### config.mk
export PLATFORM = asap7
export DESIGN_NAME = fnd_counter_top
export DESIGN_NICKNAME = d
export VERILOG_FILES = /design/src/rtl/fnd_counter_pkg.sv /design/src/rtl/fnd_controller.sv /design/src/rtl/fnd_counter_top.sv
export SDC_FILE = /design/constraint.sdc
export NUM_CORES = 1
export LEC_CHECK = 0
export ABC_AREA = 1
export ABC_CLOCK_PERIOD_IN_PS = 220
export BUFFER_PORTS_ARGS = -buffer_cell BUFx2_ASAP7_75t_R
export CAP_MARGIN = 0
export CORE_MARGIN = 1
export CORE_UTILIZATION = 35
export CORNER = BC
export CTS_CLUSTER_SIZE = 8
export DETAILED_ROUTE_END_ITERATION = 6
export PLACE_DENSITY_LB_ADDON = 0.08
export SKIP_CTS_REPAIR_TIMING = 1
export SLEW_MARGIN = 10
export SYNTH_ARGS = -nofsm -noshare
export SYNTH_HDL_FRONTEND = slang
export SYNTH_SLANG_ARGS = --single-unit
export TNS_END_PERCENT = 50
### constraint.sdc
# times in ps, capacitances in fF
create_clock -name clk -period 220 [get_ports clk]
set_input_delay 22 -clock clk [delete_from_list [all_inputs] [get_ports clk]]
set_output_delay 22 -clock clk [all_outputs]
set_load 2 [all_outputs]
### src/rtl/fnd_counter_pkg.sv
// Shared constants and helpers for the 4-digit decimal counter and its
// multiplexed common-anode 7-segment display.
package fnd_counter_pkg;

  localparam int unsigned TICK_DIV_DEFAULT = 10_000_000;
  localparam int unsigned SCAN_DIV_DEFAULT = 100_000;
  localparam int unsigned DIGIT_W          = 4;
  localparam int unsigned SEG_W            = 8;
  localparam int unsigned COM_W            = 4;
  localparam int unsigned SCAN_IDX_W       = 2;

  // Active-low segments, bit order {dp,g,f,e,d,c,b,a}; dp always off
  localparam logic [SEG_W-1:0] SEG_0     = 8'hC0;
  localparam logic [SEG_W-1:0] SEG_1     = 8'hF9;
  localparam logic [SEG_W-1:0] SEG_2     = 8'hA4;
  localparam logic [SEG_W-1:0] SEG_3     = 8'hB0;
  localparam logic [SEG_W-1:0] SEG_4     = 8'h99;
  localparam logic [SEG_W-1:0] SEG_5     = 8'h92;
  localparam logic [SEG_W-1:0] SEG_6     = 8'h82;
  localparam logic [SEG_W-1:0] SEG_7     = 8'hF8;
  localparam logic [SEG_W-1:0] SEG_8     = 8'h80;
  localparam logic [SEG_W-1:0] SEG_9     = 8'h90;
  localparam logic [SEG_W-1:0] SEG_BLANK = 8'hFF;

  // Active-low digit commons; bit0 = ones, bit3 = thousands
  localparam logic [COM_W-1:0] COM_D0 = 4'b1110;
  localparam logic [COM_W-1:0] COM_D1 = 4'b1101;
  localparam logic [COM_W-1:0] COM_D2 = 4'b1011;
  localparam logic [COM_W-1:0] COM_D3 = 4'b0111;

  typedef struct packed {
    logic [DIGIT_W-1:0] d3;
    logic [DIGIT_W-1:0] d2;
    logic [DIGIT_W-1:0] d1;
    logic [DIGIT_W-1:0] d0;
  } bcd4_t;

  function automatic logic [SEG_W-1:0] seg_decode(input logic [DIGIT_W-1:0] bcd);
    logic [SEG_W-1:0] seg;
    case (bcd)
      4'd0:    seg = SEG_0;
      4'd1:    seg = SEG_1;
      4'd2:    seg = SEG_2;
      4'd3:    seg = SEG_3;
      4'd4:    seg = SEG_4;
      4'd5:    seg = SEG_5;
      4'd6:    seg = SEG_6;
      4'd7:    seg = SEG_7;
      4'd8:    seg = SEG_8;
      4'd9:    seg = SEG_9;
      default: seg = SEG_BLANK;
    endcase
    return seg;
  endfunction

  // One decade step; anything at or above 9 rolls to 0 so 10..15 can never persist
  function automatic logic [DIGIT_W-1:0] decade_next(input logic [DIGIT_W-1:0] d,
                                                     input logic inc);
    logic [DIGIT_W-1:0] nxt;
    nxt = d;
    if (inc) begin
      nxt = (d >= 4'd9) ? 4'd0 : d + 4'd1;
    end
    return nxt;
  endfunction

  function automatic logic decade_carry(input logic [DIGIT_W-1:0] d, input logic inc);
    return inc && (d >= 4'd9);
  endfunction

endpackage

### src/rtl/fnd_controller.sv
// Digit-scan engine: cycles through four BCD digits, driving the matching
// active-low common and the decoded segment pattern.
module fnd_controller
  import fnd_counter_pkg::*;
#(
  parameter int unsigned SCAN_DIV = SCAN_DIV_DEFAULT
) (
  input  logic             clk,
  input  logic             rst_n,
  input  bcd4_t            digits,
  output logic [SEG_W-1:0] fnd_data,
  output logic [COM_W-1:0] fnd_com
);

  localparam int unsigned     SCAN_W    = (SCAN_DIV > 1) ? $clog2(SCAN_DIV) : 1;
  localparam logic [SCAN_W-1:0] SCAN_LAST = SCAN_W'(SCAN_DIV - 1);

  logic [SCAN_W-1:0]     scan_cnt_q, scan_cnt_d;
  logic [SCAN_IDX_W-1:0] scan_idx_q, scan_idx_d;
  logic                  scan_wrap;
  logic [DIGIT_W-1:0]    sel_digit;

  // Scan divider and digit index advance
  always_comb begin
    scan_wrap  = (scan_cnt_q == SCAN_LAST);
    scan_cnt_d = scan_wrap ? '0 : scan_cnt_q + SCAN_W'(1);
    scan_idx_d = scan_wrap ? scan_idx_q + SCAN_IDX_W'(1) : scan_idx_q;
  end

  always_ff @(posedge clk or negedge rst_n) begin
    if (!rst_n) begin
      scan_cnt_q <= '0;
      scan_idx_q <= '0;
    end else begin
      scan_cnt_q <= scan_cnt_d;
      scan_idx_q <= scan_idx_d;
    end
  end

  // Outputs decode straight from registers so common and segments switch together
  always_comb begin
    sel_digit = digits.d0;
    fnd_com   = COM_D0;
    case (scan_idx_q)
      2'd0: begin sel_digit = digits.d0; fnd_com = COM_D0; end
      2'd1: begin sel_digit = digits.d1; fnd_com = COM_D1; end
      2'd2: begin sel_digit = digits.d2; fnd_com = COM_D2; end
      2'd3: begin sel_digit = digits.d3; fnd_com = COM_D3; end
      default: ;
    endcase
    fnd_data = seg_decode(sel_digit);
  end

endmodule

### src/rtl/fnd_counter_top.sv
// Free-running 0000..9999 decimal counter shown on a 4-digit multiplexed
// common-anode 7-segment display.
module fnd_counter_top
  import fnd_counter_pkg::*;
#(
  parameter int unsigned TICK_DIV = TICK_DIV_DEFAULT,
  parameter int unsigned SCAN_DIV = SCAN_DIV_DEFAULT
) (
  input  logic             clk,
  input  logic             reset,
  output logic [SEG_W-1:0] fnd_data,
  output logic [COM_W-1:0] fnd_com
);

  localparam int unsigned       TICK_W    = (TICK_DIV > 1) ? $clog2(TICK_DIV) : 1;
  localparam logic [TICK_W-1:0] TICK_LAST = TICK_W'(TICK_DIV - 1);

  logic [TICK_W-1:0] tick_cnt_q, tick_cnt_d;
  logic              tick;
  bcd4_t             bcd_q, bcd_d;
  logic              carry1, carry2, carry3;

  // Tick divider: one-cycle pulse on the last count before wrap
  always_comb begin
    tick       = (tick_cnt_q == TICK_LAST);
    tick_cnt_d = tick ? '0 : tick_cnt_q + TICK_W'(1);
  end

  // Cascaded decades; all carries resolve on the same edge as the tick
  always_comb begin
    carry1   = decade_carry(bcd_q.d0, tick);
    carry2   = decade_carry(bcd_q.d1, carry1);
    carry3   = decade_carry(bcd_q.d2, carry2);
    bcd_d.d0 = decade_next(bcd_q.d0, tick);
    bcd_d.d1 = decade_next(bcd_q.d1, carry1);
    bcd_d.d2 = decade_next(bcd_q.d2, carry2);
    bcd_d.d3 = decade_next(bcd_q.d3, carry3);
  end

  always_ff @(posedge clk or negedge reset) begin
    if (!reset) begin
      tick_cnt_q <= '0;
      bcd_q      <= '0;
    end else begin
      tick_cnt_q <= tick_cnt_d;
      bcd_q      <= bcd_d;
    end
  end

  fnd_controller #(
    .SCAN_DIV (SCAN_DIV)
  ) u_fnd_controller (
    .clk      (clk),
    .rst_n    (reset),
    .digits   (bcd_q),
    .fnd_data (fnd_data),
    .fnd_com  (fnd_com)
  );

endmodule

==> results of run 1 <==
## final cells by class
cell class / count / share of cell area (%)
Multi-Input combinational cell: 265 / 44.97
Tie cell: 60 / 4.005
Timing Repair Buffer: 44 / 5.674
Sequential cell: 59 / 34.13
Clock inverter: 1 / 0.1113
Clock buffer: 14 / 2.514
Inverter: 64 / 4.495
Tap cell: 92 / 4.094
## worst min-delay path by stage
stage                     cells after the start  slack, ps  start                               to
after floorplan                               0          5  reset                         bcd_q[0]
after detailed placement                      1         28  reset  u_fnd_controller.scan_cnt_q[11]
final                                         3          5  reset                         bcd_q[4]
after global routing                          3          7  reset                        bcd_q[10]
after CTS                                     1        -21  reset  u_fnd_controller.scan_cnt_q[11]
after global placement                        1         28  reset  u_fnd_controller.scan_cnt_q[11]
## layer usage
| layer | vias to the layer above | part of all wire (%) | track usage (%) | wire [um] |
|---|---|---|---|---|
| M7 | - | 0 | 0 | 0 |
| M6 | 0 | 0 | 0 | 0 |
| M5 | 0 | 1.6 | 1.468 | 15 |
| M4 | 12 | 4.1 | 2.197 | 38 |
| M3 | 66 | 53 | 11.98 | 486 |
| M2 | 1974 | 41 | 12.14 | 382 |
| M1 | 1403 | - | - | - |
## worst max-delay path: cells and delay by family, from the launching register on
family / cells / cell delay [ps]
AND/OR/NAND/NOR: 4 / 72
flip-flops: 1 / 64
buffers and inverters: 2 / 28
XOR/XNOR: 1 / 26
AO/OA/AOI/OAI: 1 / 12
## state kept, by name, indices dropped and copies added (netlist names)
signal,flops
tick_cnt_q,24
u_fnd_controller.scan_cnt_q,17
bcd_q,16
u_fnd_controller.scan_idx_q,2
## power breakdown
group          internal (mW)  total (mW)  leakage (nW)  switching [mW]
combinational        0.00186      0.0202          28.8          0.0183
clock                  0.182       0.327          1.35           0.145
sequential             0.232       0.232          6.07               0
total                  0.415       0.579          36.2           0.163
## through the flow
step | hold WS (ps) | utilization, %
CTS | -20.68 | 41.81
finish | 5.325 | 42.29
floorplan | 5.097 | -
global placement | 28.28 | 40.70
detailed placement | 28.36 | 40.70
global route | 6.901 | 42.29
## Yosys cell counts (3+ instances only)
cell                     count
NAND3x1_ASAP7_75t_R          8
NOR2x1_ASAP7_75t_R          56
BUFx2_ASAP7_75t_R            3
AO21x1_ASAP7_75t_R          22
INVx1_ASAP7_75t_R           58
OAI21x1_ASAP7_75t_R         15
NAND2x2_ASAP7_75t_R          7
XOR2x2_ASAP7_75t_R          25
AND2x2_ASAP7_75t_R          15
AND3x1_ASAP7_75t_R          20
OR4x1_ASAP7_75t_R            5
INVx2_ASAP7_75t_R            4
AND4x1_ASAP7_75t_R           4
NOR2x2_ASAP7_75t_R           5
OA21x2_ASAP7_75t_R           7
DFFASRHQNx1_ASAP7_75t_R     59
AOI21x1_ASAP7_75t_R          6
NAND2x1_ASAP7_75t_R         39
OR2x2_ASAP7_75t_R            3
OAI22x1_ASAP7_75t_R          4
NOR3x1_ASAP7_75t_R           7
## kinds of logic (layout without fill, tap and decap cells)
family          count (synthesis)  in the layout  share of synthesized area, %
other cells                     1             60                       0.07939
flops                          59             59                         40.59
buf+inv                        70            123                         6.272
xor+xnor                       27             27                         7.886
compound gates                 57             57                         11.03
simple gates                  181            181                         34.14
==> qor.yml, run 1 <==
status:
  status: "finished with violations"
  violations: "negative setup slack"
global_route:
  track_usage_pct: 5.723
  global_route.overflow_total: 0
  grt_pass1_vias: 3325
  grt_max_degree: 29
  grt_first_pass_wirelength_mm: 1.543
worst_setup_path:
  regToRegStartpoint: "tick_cnt_q[1]"
  cell_type_of_the_slowest_stage_on_the_worst_timing_path: "DFFASRHQNx1_ASAP7_75t_R"
  timing.rr.end: "tick_cnt_q[19]"
  critical_path.startpoint: "u_fnd_controller.scan_idx_q[0]"
  critical_path_peak_fanout: 5
  slowest_delay_ps: 64
  end_kind: "output port"
  criticalPathCategory: "reg -> out"
  start_kind: "flop"
  timing.critical_path.to: "fnd_data[0]"
  critical_path_arrival_ps: 249
  worstRegToRegCells: 9
  rrSetupSlack_ps: 13
  cp_cell_sequence: "NOR2x1 > INVx2 > OAI22x1 > NOR2x1 > NAND2x1 > NAND2x1 > XOR2x2 > BUFx2"
  required_ps: 198
drt:
  ant_nets: 0
  via_count: 3455
  drt-initial-drc-count: 62
  wl_per_cell_um: 1.539
  drt_pre_antenna_iters: 2
  drcViolationCount: 0
  finalWirelength_um: 922
  post_drt_via_cell_ratio: 5.768
floorplanning:
  core_area_um2: 154.9
  rows: 46
  die_height_um: 14.55
  design.die.area_um2: 211.6
  start_util_pct: 35.56
  boundaryPins: 14
  die_w_um: 14.55
sta:
  final_min_period_over_clock_period_pct: 123.2
  finalWorstSetupSlack_ps: -51.13
  setup_tns_ps: -342.3
  timing_max_transition_violations_final: 0
  fmax_mhz: 3688
  rsz0062_at_grt: "yes"
  clock_skew_ps: 3.357
  timing_hold_violations_final: 0
  timing_worst_slew_pin_value_ps: 77.14
  finalCriticalPeriod_ps: 271.1
  setup_violation_total_in_the_final_timing_report: 7
  maxSlewHeadroom_pct: 75.89
placement:
  placedCellCount: 579
  detailed_place_hpwl_um: 705.3
  postPlaceCellArea_um2: 63.06
  routabilityCongestion: 0.5458
  placement.setup.worst_slack_ps: -8.496
  place.port_buffers: 12
clock_tree:
  cts-root-to-sink-buffers: 2
  cts_buffers: 9
  h-tree-depth: 3
  clock_sink_count: 59
  insertion_delay_ps: 47
  clkSlewWorstSetupHoldPaths_ps: 15
  cts.root.buffer_cell: "BUFx4_ASAP7_75t_R"
  cts_tree: "built"
yosys:
  syn_area_um2: 55.10
  dominantRegCellSynth: "DFFASRHQNx1_ASAP7_75t_R"
  synth_top_cell_area_share_pct: 40.59
  post_synthesis_async_set_or_reset_flop_share_pct: 100.0
  post_synth_num_cell_types: 37
  synth.ff_latch_count: 59
  ys_warn_count: 1
  top_post_synthesis_cells_by_area: "DFFASRHQNx1_ASAP7_75t_R (41%), NOR2x1_ASAP7_75t_R (8.9%), XOR2x2_ASAP7_75t_R (7.3%), NAND2x1_ASAP7_75t_R (6.2%), INVx1_ASAP7_75t_R (4.6%)"
  postSynthCellCount: 395
  synth_area_per_cell_um2: 0.1395
  synth.yosys.seq_area_share_pct: 40.59
  synth_top_cell_by_area: "DFFASRHQNx1_ASAP7_75t_R"
layout:
  num_antenna_cells: 0
  n_fill_cell: 808
  final_cell_mix: "TIEHIx1_ASAP7_75t_R (60), DFFASRHQNx1_ASAP7_75t_R (59), INVx1_ASAP7_75t_R (57)"
  final_nets: 505
  layout.cells.non_filler: 599
  register_area_um2: 22.37
  multiInputGateArea_um2: 29.47
  layout-drive-gt1-share_pct: 28.01
  synthToLayoutAreaGrowth_pct: 18.92
  final_cell_area_um2: 65.52
  final_common_cell: "TIEHIx1_ASAP7_75t_R"
power:
  design_power_total_mw: 0.5785
  ir_worst_vdd_mv: 3.868
  power-per-cell-area_nw_per_um2: 8829
  leak_nw: 36.19
job:
  cap_viol_max_count: 0
hold_path:
  hold_path.class: "in -> async"
No activity file was read; power rests on OpenSTA's default activity.
==> inputs of run 2 (changes only) <==
--- a/config.mk
+++ b/config.mk
@@ -15,9 +15,12 @@
 export CTS_CLUSTER_SIZE = 8
 export DETAILED_ROUTE_END_ITERATION = 6
 export PLACE_DENSITY_LB_ADDON = 0.08
+export SETUP_SLACK_MARGIN = 15.0
 export SKIP_CTS_REPAIR_TIMING = 1
 export SLEW_MARGIN = 10
 export SYNTH_ARGS = -nofsm -noshare
 export SYNTH_HDL_FRONTEND = slang
+export SYNTH_HIERARCHICAL = 1
+export SYNTH_MINIMUM_KEEP_SIZE = 0
 export SYNTH_SLANG_ARGS = --single-unit
 export TNS_END_PERCENT = 50
==> qor.yml, run 2 <==
yosys:
  post_synthesis_async_set_or_reset_flop_share_pct: 100.0
  combinational_family_with_the_most_area_after_synthesis: "simple AND/OR/NAND/NOR gates"
  synth_compound_gate_area_share_pct: 9.871
  synth.ff_latch_count: 59
  synth.most_common_cell: "INVx1_ASAP7_75t_R"
  ys_warn_count: 33
  top_post_synthesis_cells_by_area: "DFFASRHQNx1_ASAP7_75t_R (37%), NOR2x1_ASAP7_75t_R (8.0%), NAND2x1_ASAP7_75t_R (7.6%), XOR2x2_ASAP7_75t_R (5.8%), NAND2x2_ASAP7_75t_R (4.8%)"
  post_synth_fa_ha_maj_area_fraction_pct: 0
  postSynthCellCount: 444
  synth_top_cell_area_share_pct: 36.66
  synth_area_per_cell_um2: 0.1374
  synth_simple_gate_area_share_pct: 40.15
  syn_area_um2: 61.00
  synth_top_cell_by_area: "DFFASRHQNx1_ASAP7_75t_R"
  synth.yosys.seq_area_share_pct: 36.66
  yosys.area_share.xor_xnor_pct: 6.358
  post_synth_num_cell_types: 32
  dominantRegCellSynth: "DFFASRHQNx1_ASAP7_75t_R"
  synth_commonest_cells: "INVx1_ASAP7_75t_R (62), DFFASRHQNx1_ASAP7_75t_R (59), NOR2x1_ASAP7_75t_R (56)"
drt:
  drt-m2-wl_um: 478
  via_count: 3754
  detailroute.wirelength.m3_um: 472
  drt-initial-drc-count: 38
  dr_wl_m4_um: 47
  wl_per_cell_um: 1.540
  ant_nets: 0
  finalWirelength_mm: 1.018
  drt_pre_antenna_iters: 3
  drcViolationCount: 0
  post_drt_via_cell_ratio: 5.679
power:
  design_power_total_mw: 0.6037
  ir_worst_vdd_mv: 2.869
  power-per-cell-area_nw_per_um2: 8266
  leak_nw: 42.73
worst_setup_path:
  start_kind: "flop"
  critical_path.startpoint: "u_fnd_controller/scan_idx_q[0]"
  required_ps: 198
  worstRegToRegCells: 7
  timing.critical_path.to: "fnd_data[1]"
  critical_path_peak_fanout: 6
  regToRegStartpoint: "bcd_q[4]"
  criticalPathCategory: "reg -> out"
  end_kind: "output port"
  critical_path_arrival_ps: 237
  rrSetupSlack_ps: 20
  timing.rr.end: "bcd_q[10]"
layout:
  synthToLayoutAreaGrowth_pct: 19.72
  largest_register_ffs: 24
  final_cell_mix: "INVx1_ASAP7_75t_R (61), TIEHIx1_ASAP7_75t_R (60), DFFASRHQNx1_ASAP7_75t_R (59)"
  largestRegisters: "tick_cnt_q x24, u_fnd_controller/scan_cnt_q x17, bcd_q x16"
  final_common_cell: "INVx1_ASAP7_75t_R"
  layout.cells.non_filler: 661
  layout-drive-gt1-share_pct: 31.86
  num_antenna_cells: 0
  final_nets: 562
  final_cell_area_um2: 73.03
  largest-register: "tick_cnt_q"
floorplanning:
  design.die.area_um2: 231.1
  die_height_um: 15.20
  rows: 48
  start_util_pct: 35.72
  die_w_um: 15.20
  boundaryPins: 14
  core_area_um2: 170.8
clock_tree:
  insertion_delay_ps: 46
  cts_buffers: 9
  cts.root.buffer_cell: "BUFx4_ASAP7_75t_R"
  cts-root-to-sink-buffers: 2
  clock_sink_count: 59
  h-tree-depth: 3
  clkSlewWorstSetupHoldPaths_ps: 16
  cts_tree: "built"
global_route:
  grt_max_degree: 35
  track_usage_pct: 5.680
  grt_first_pass_wirelength_mm: 1.670
  global_route.overflow_total: 0
  grt_pass1_vias: 3438
placement:
  detailed_place_hpwl_um: 770.1
  placedCellCount: 611
  postPlaceCellArea_um2: 67.27
  routabilityCongestion: 0.5415
  place.port_buffers: 12
status:
  status: "finished with violations"
  violations: "negative setup slack"
sta:
  final.hold.worst_slack_ps: 9.584
  setup_violation_total_in_the_final_timing_report: 7
  timing_max_transition_violations_final: 0
  timing_worst_slew_pin_value_ps: 94.52
  setup_tns_ps: -259.8
  rsz0062_at_grt: "yes"
  maxSlewHeadroom_pct: 70.46
  clock_skew_ps: 2.561
  finalWorstSetupSlack_ps: -38.80
  timing_hold_violations_final: 0
  final_min_period_over_clock_period_pct: 117.6
  fmax_mhz: 3864
  finalCriticalPeriod_ps: 258.8
job:
  cap_viol_max_count: 0
hold_path:
  hold_path.class: "in -> async"
## run 2: critical path: stages, from the launching register on
cell	delay [ps]
DFFASRHQNx1_ASAP7_75t_R	49
BUFx6f_ASAP7_75t_R	21
NOR2x2_ASAP7_75t_R	15
NAND2x1_ASAP7_75t_R	16
NAND2x2_ASAP7_75t_R	9
NOR2x2_ASAP7_75t_R	15
NAND2x2_ASAP7_75t_R	11
NAND2x2_ASAP7_75t_R	23
OAI21x1_ASAP7_75t_R	12
BUFx3_ASAP7_75t_R	16
## run 2: metal layers
layer	up-vias	GRT usage, %	share of wire (%)
M7	-	0	0
M6	0	0	0
M5	0	1.752	1.9
M4	22	1.700	4.6
M3	88	10.35	46
M2	2096	14.13	47
M1	1548	-	-
## run 2: report_power, final
| part | switching [mW] | internal [mW] | total [mW] |
|---|---|---|---|
| logic | 0.0182 | 0.00213 | 0.0204 |
| clock network | 0.157 | 0.195 | 0.352 |
| registers | 0 | 0.231 | 0.231 |
## run 2: through the flow
step	utilization (%)	setup WS (ps)
4_1_cts	40.51	-64.59
3_3_place_gp	39.40	-8.315
2_1_floorplan	-	26.24
6_report	42.77	-38.80
3_5_place_dp	39.40	-11.48
5_1_grt	42.77	-48.96
## run 2: cell families after synthesis
kind of cell	Yosys count
compound gates	56
xor+xnor	24
buf+inv	78
flops	59
other cells	2
simple gates	225
## run 2: worst min path at each step
stage               start                               to  slack (ps)  cells past startpoint
floorplan           reset                         bcd_q[0]           5                      0
global placement    reset  u_fnd_controller/scan_cnt_q[13]          39                      1
detailed placement  reset  u_fnd_controller/scan_cnt_q[13]          39                      1
CTS                 reset  u_fnd_controller/scan_cnt_q[13]         -13                      1
global route        reset  u_fnd_controller/scan_cnt_q[11]          10                      3
finish              reset  u_fnd_controller/scan_cnt_q[11]          10                      3
## run 2: final cells by class
cell class              count  area (um^2)
multi-input cells         305        34.82
clock inverters             3       0.2187
fillers                   912        97.73
clock buffers              13        1.677
well taps                  96        2.799
inverters                  72        3.441
flip-flops and latches     59        22.37
repair buffers             53        5.088
tie cells                  60        2.624
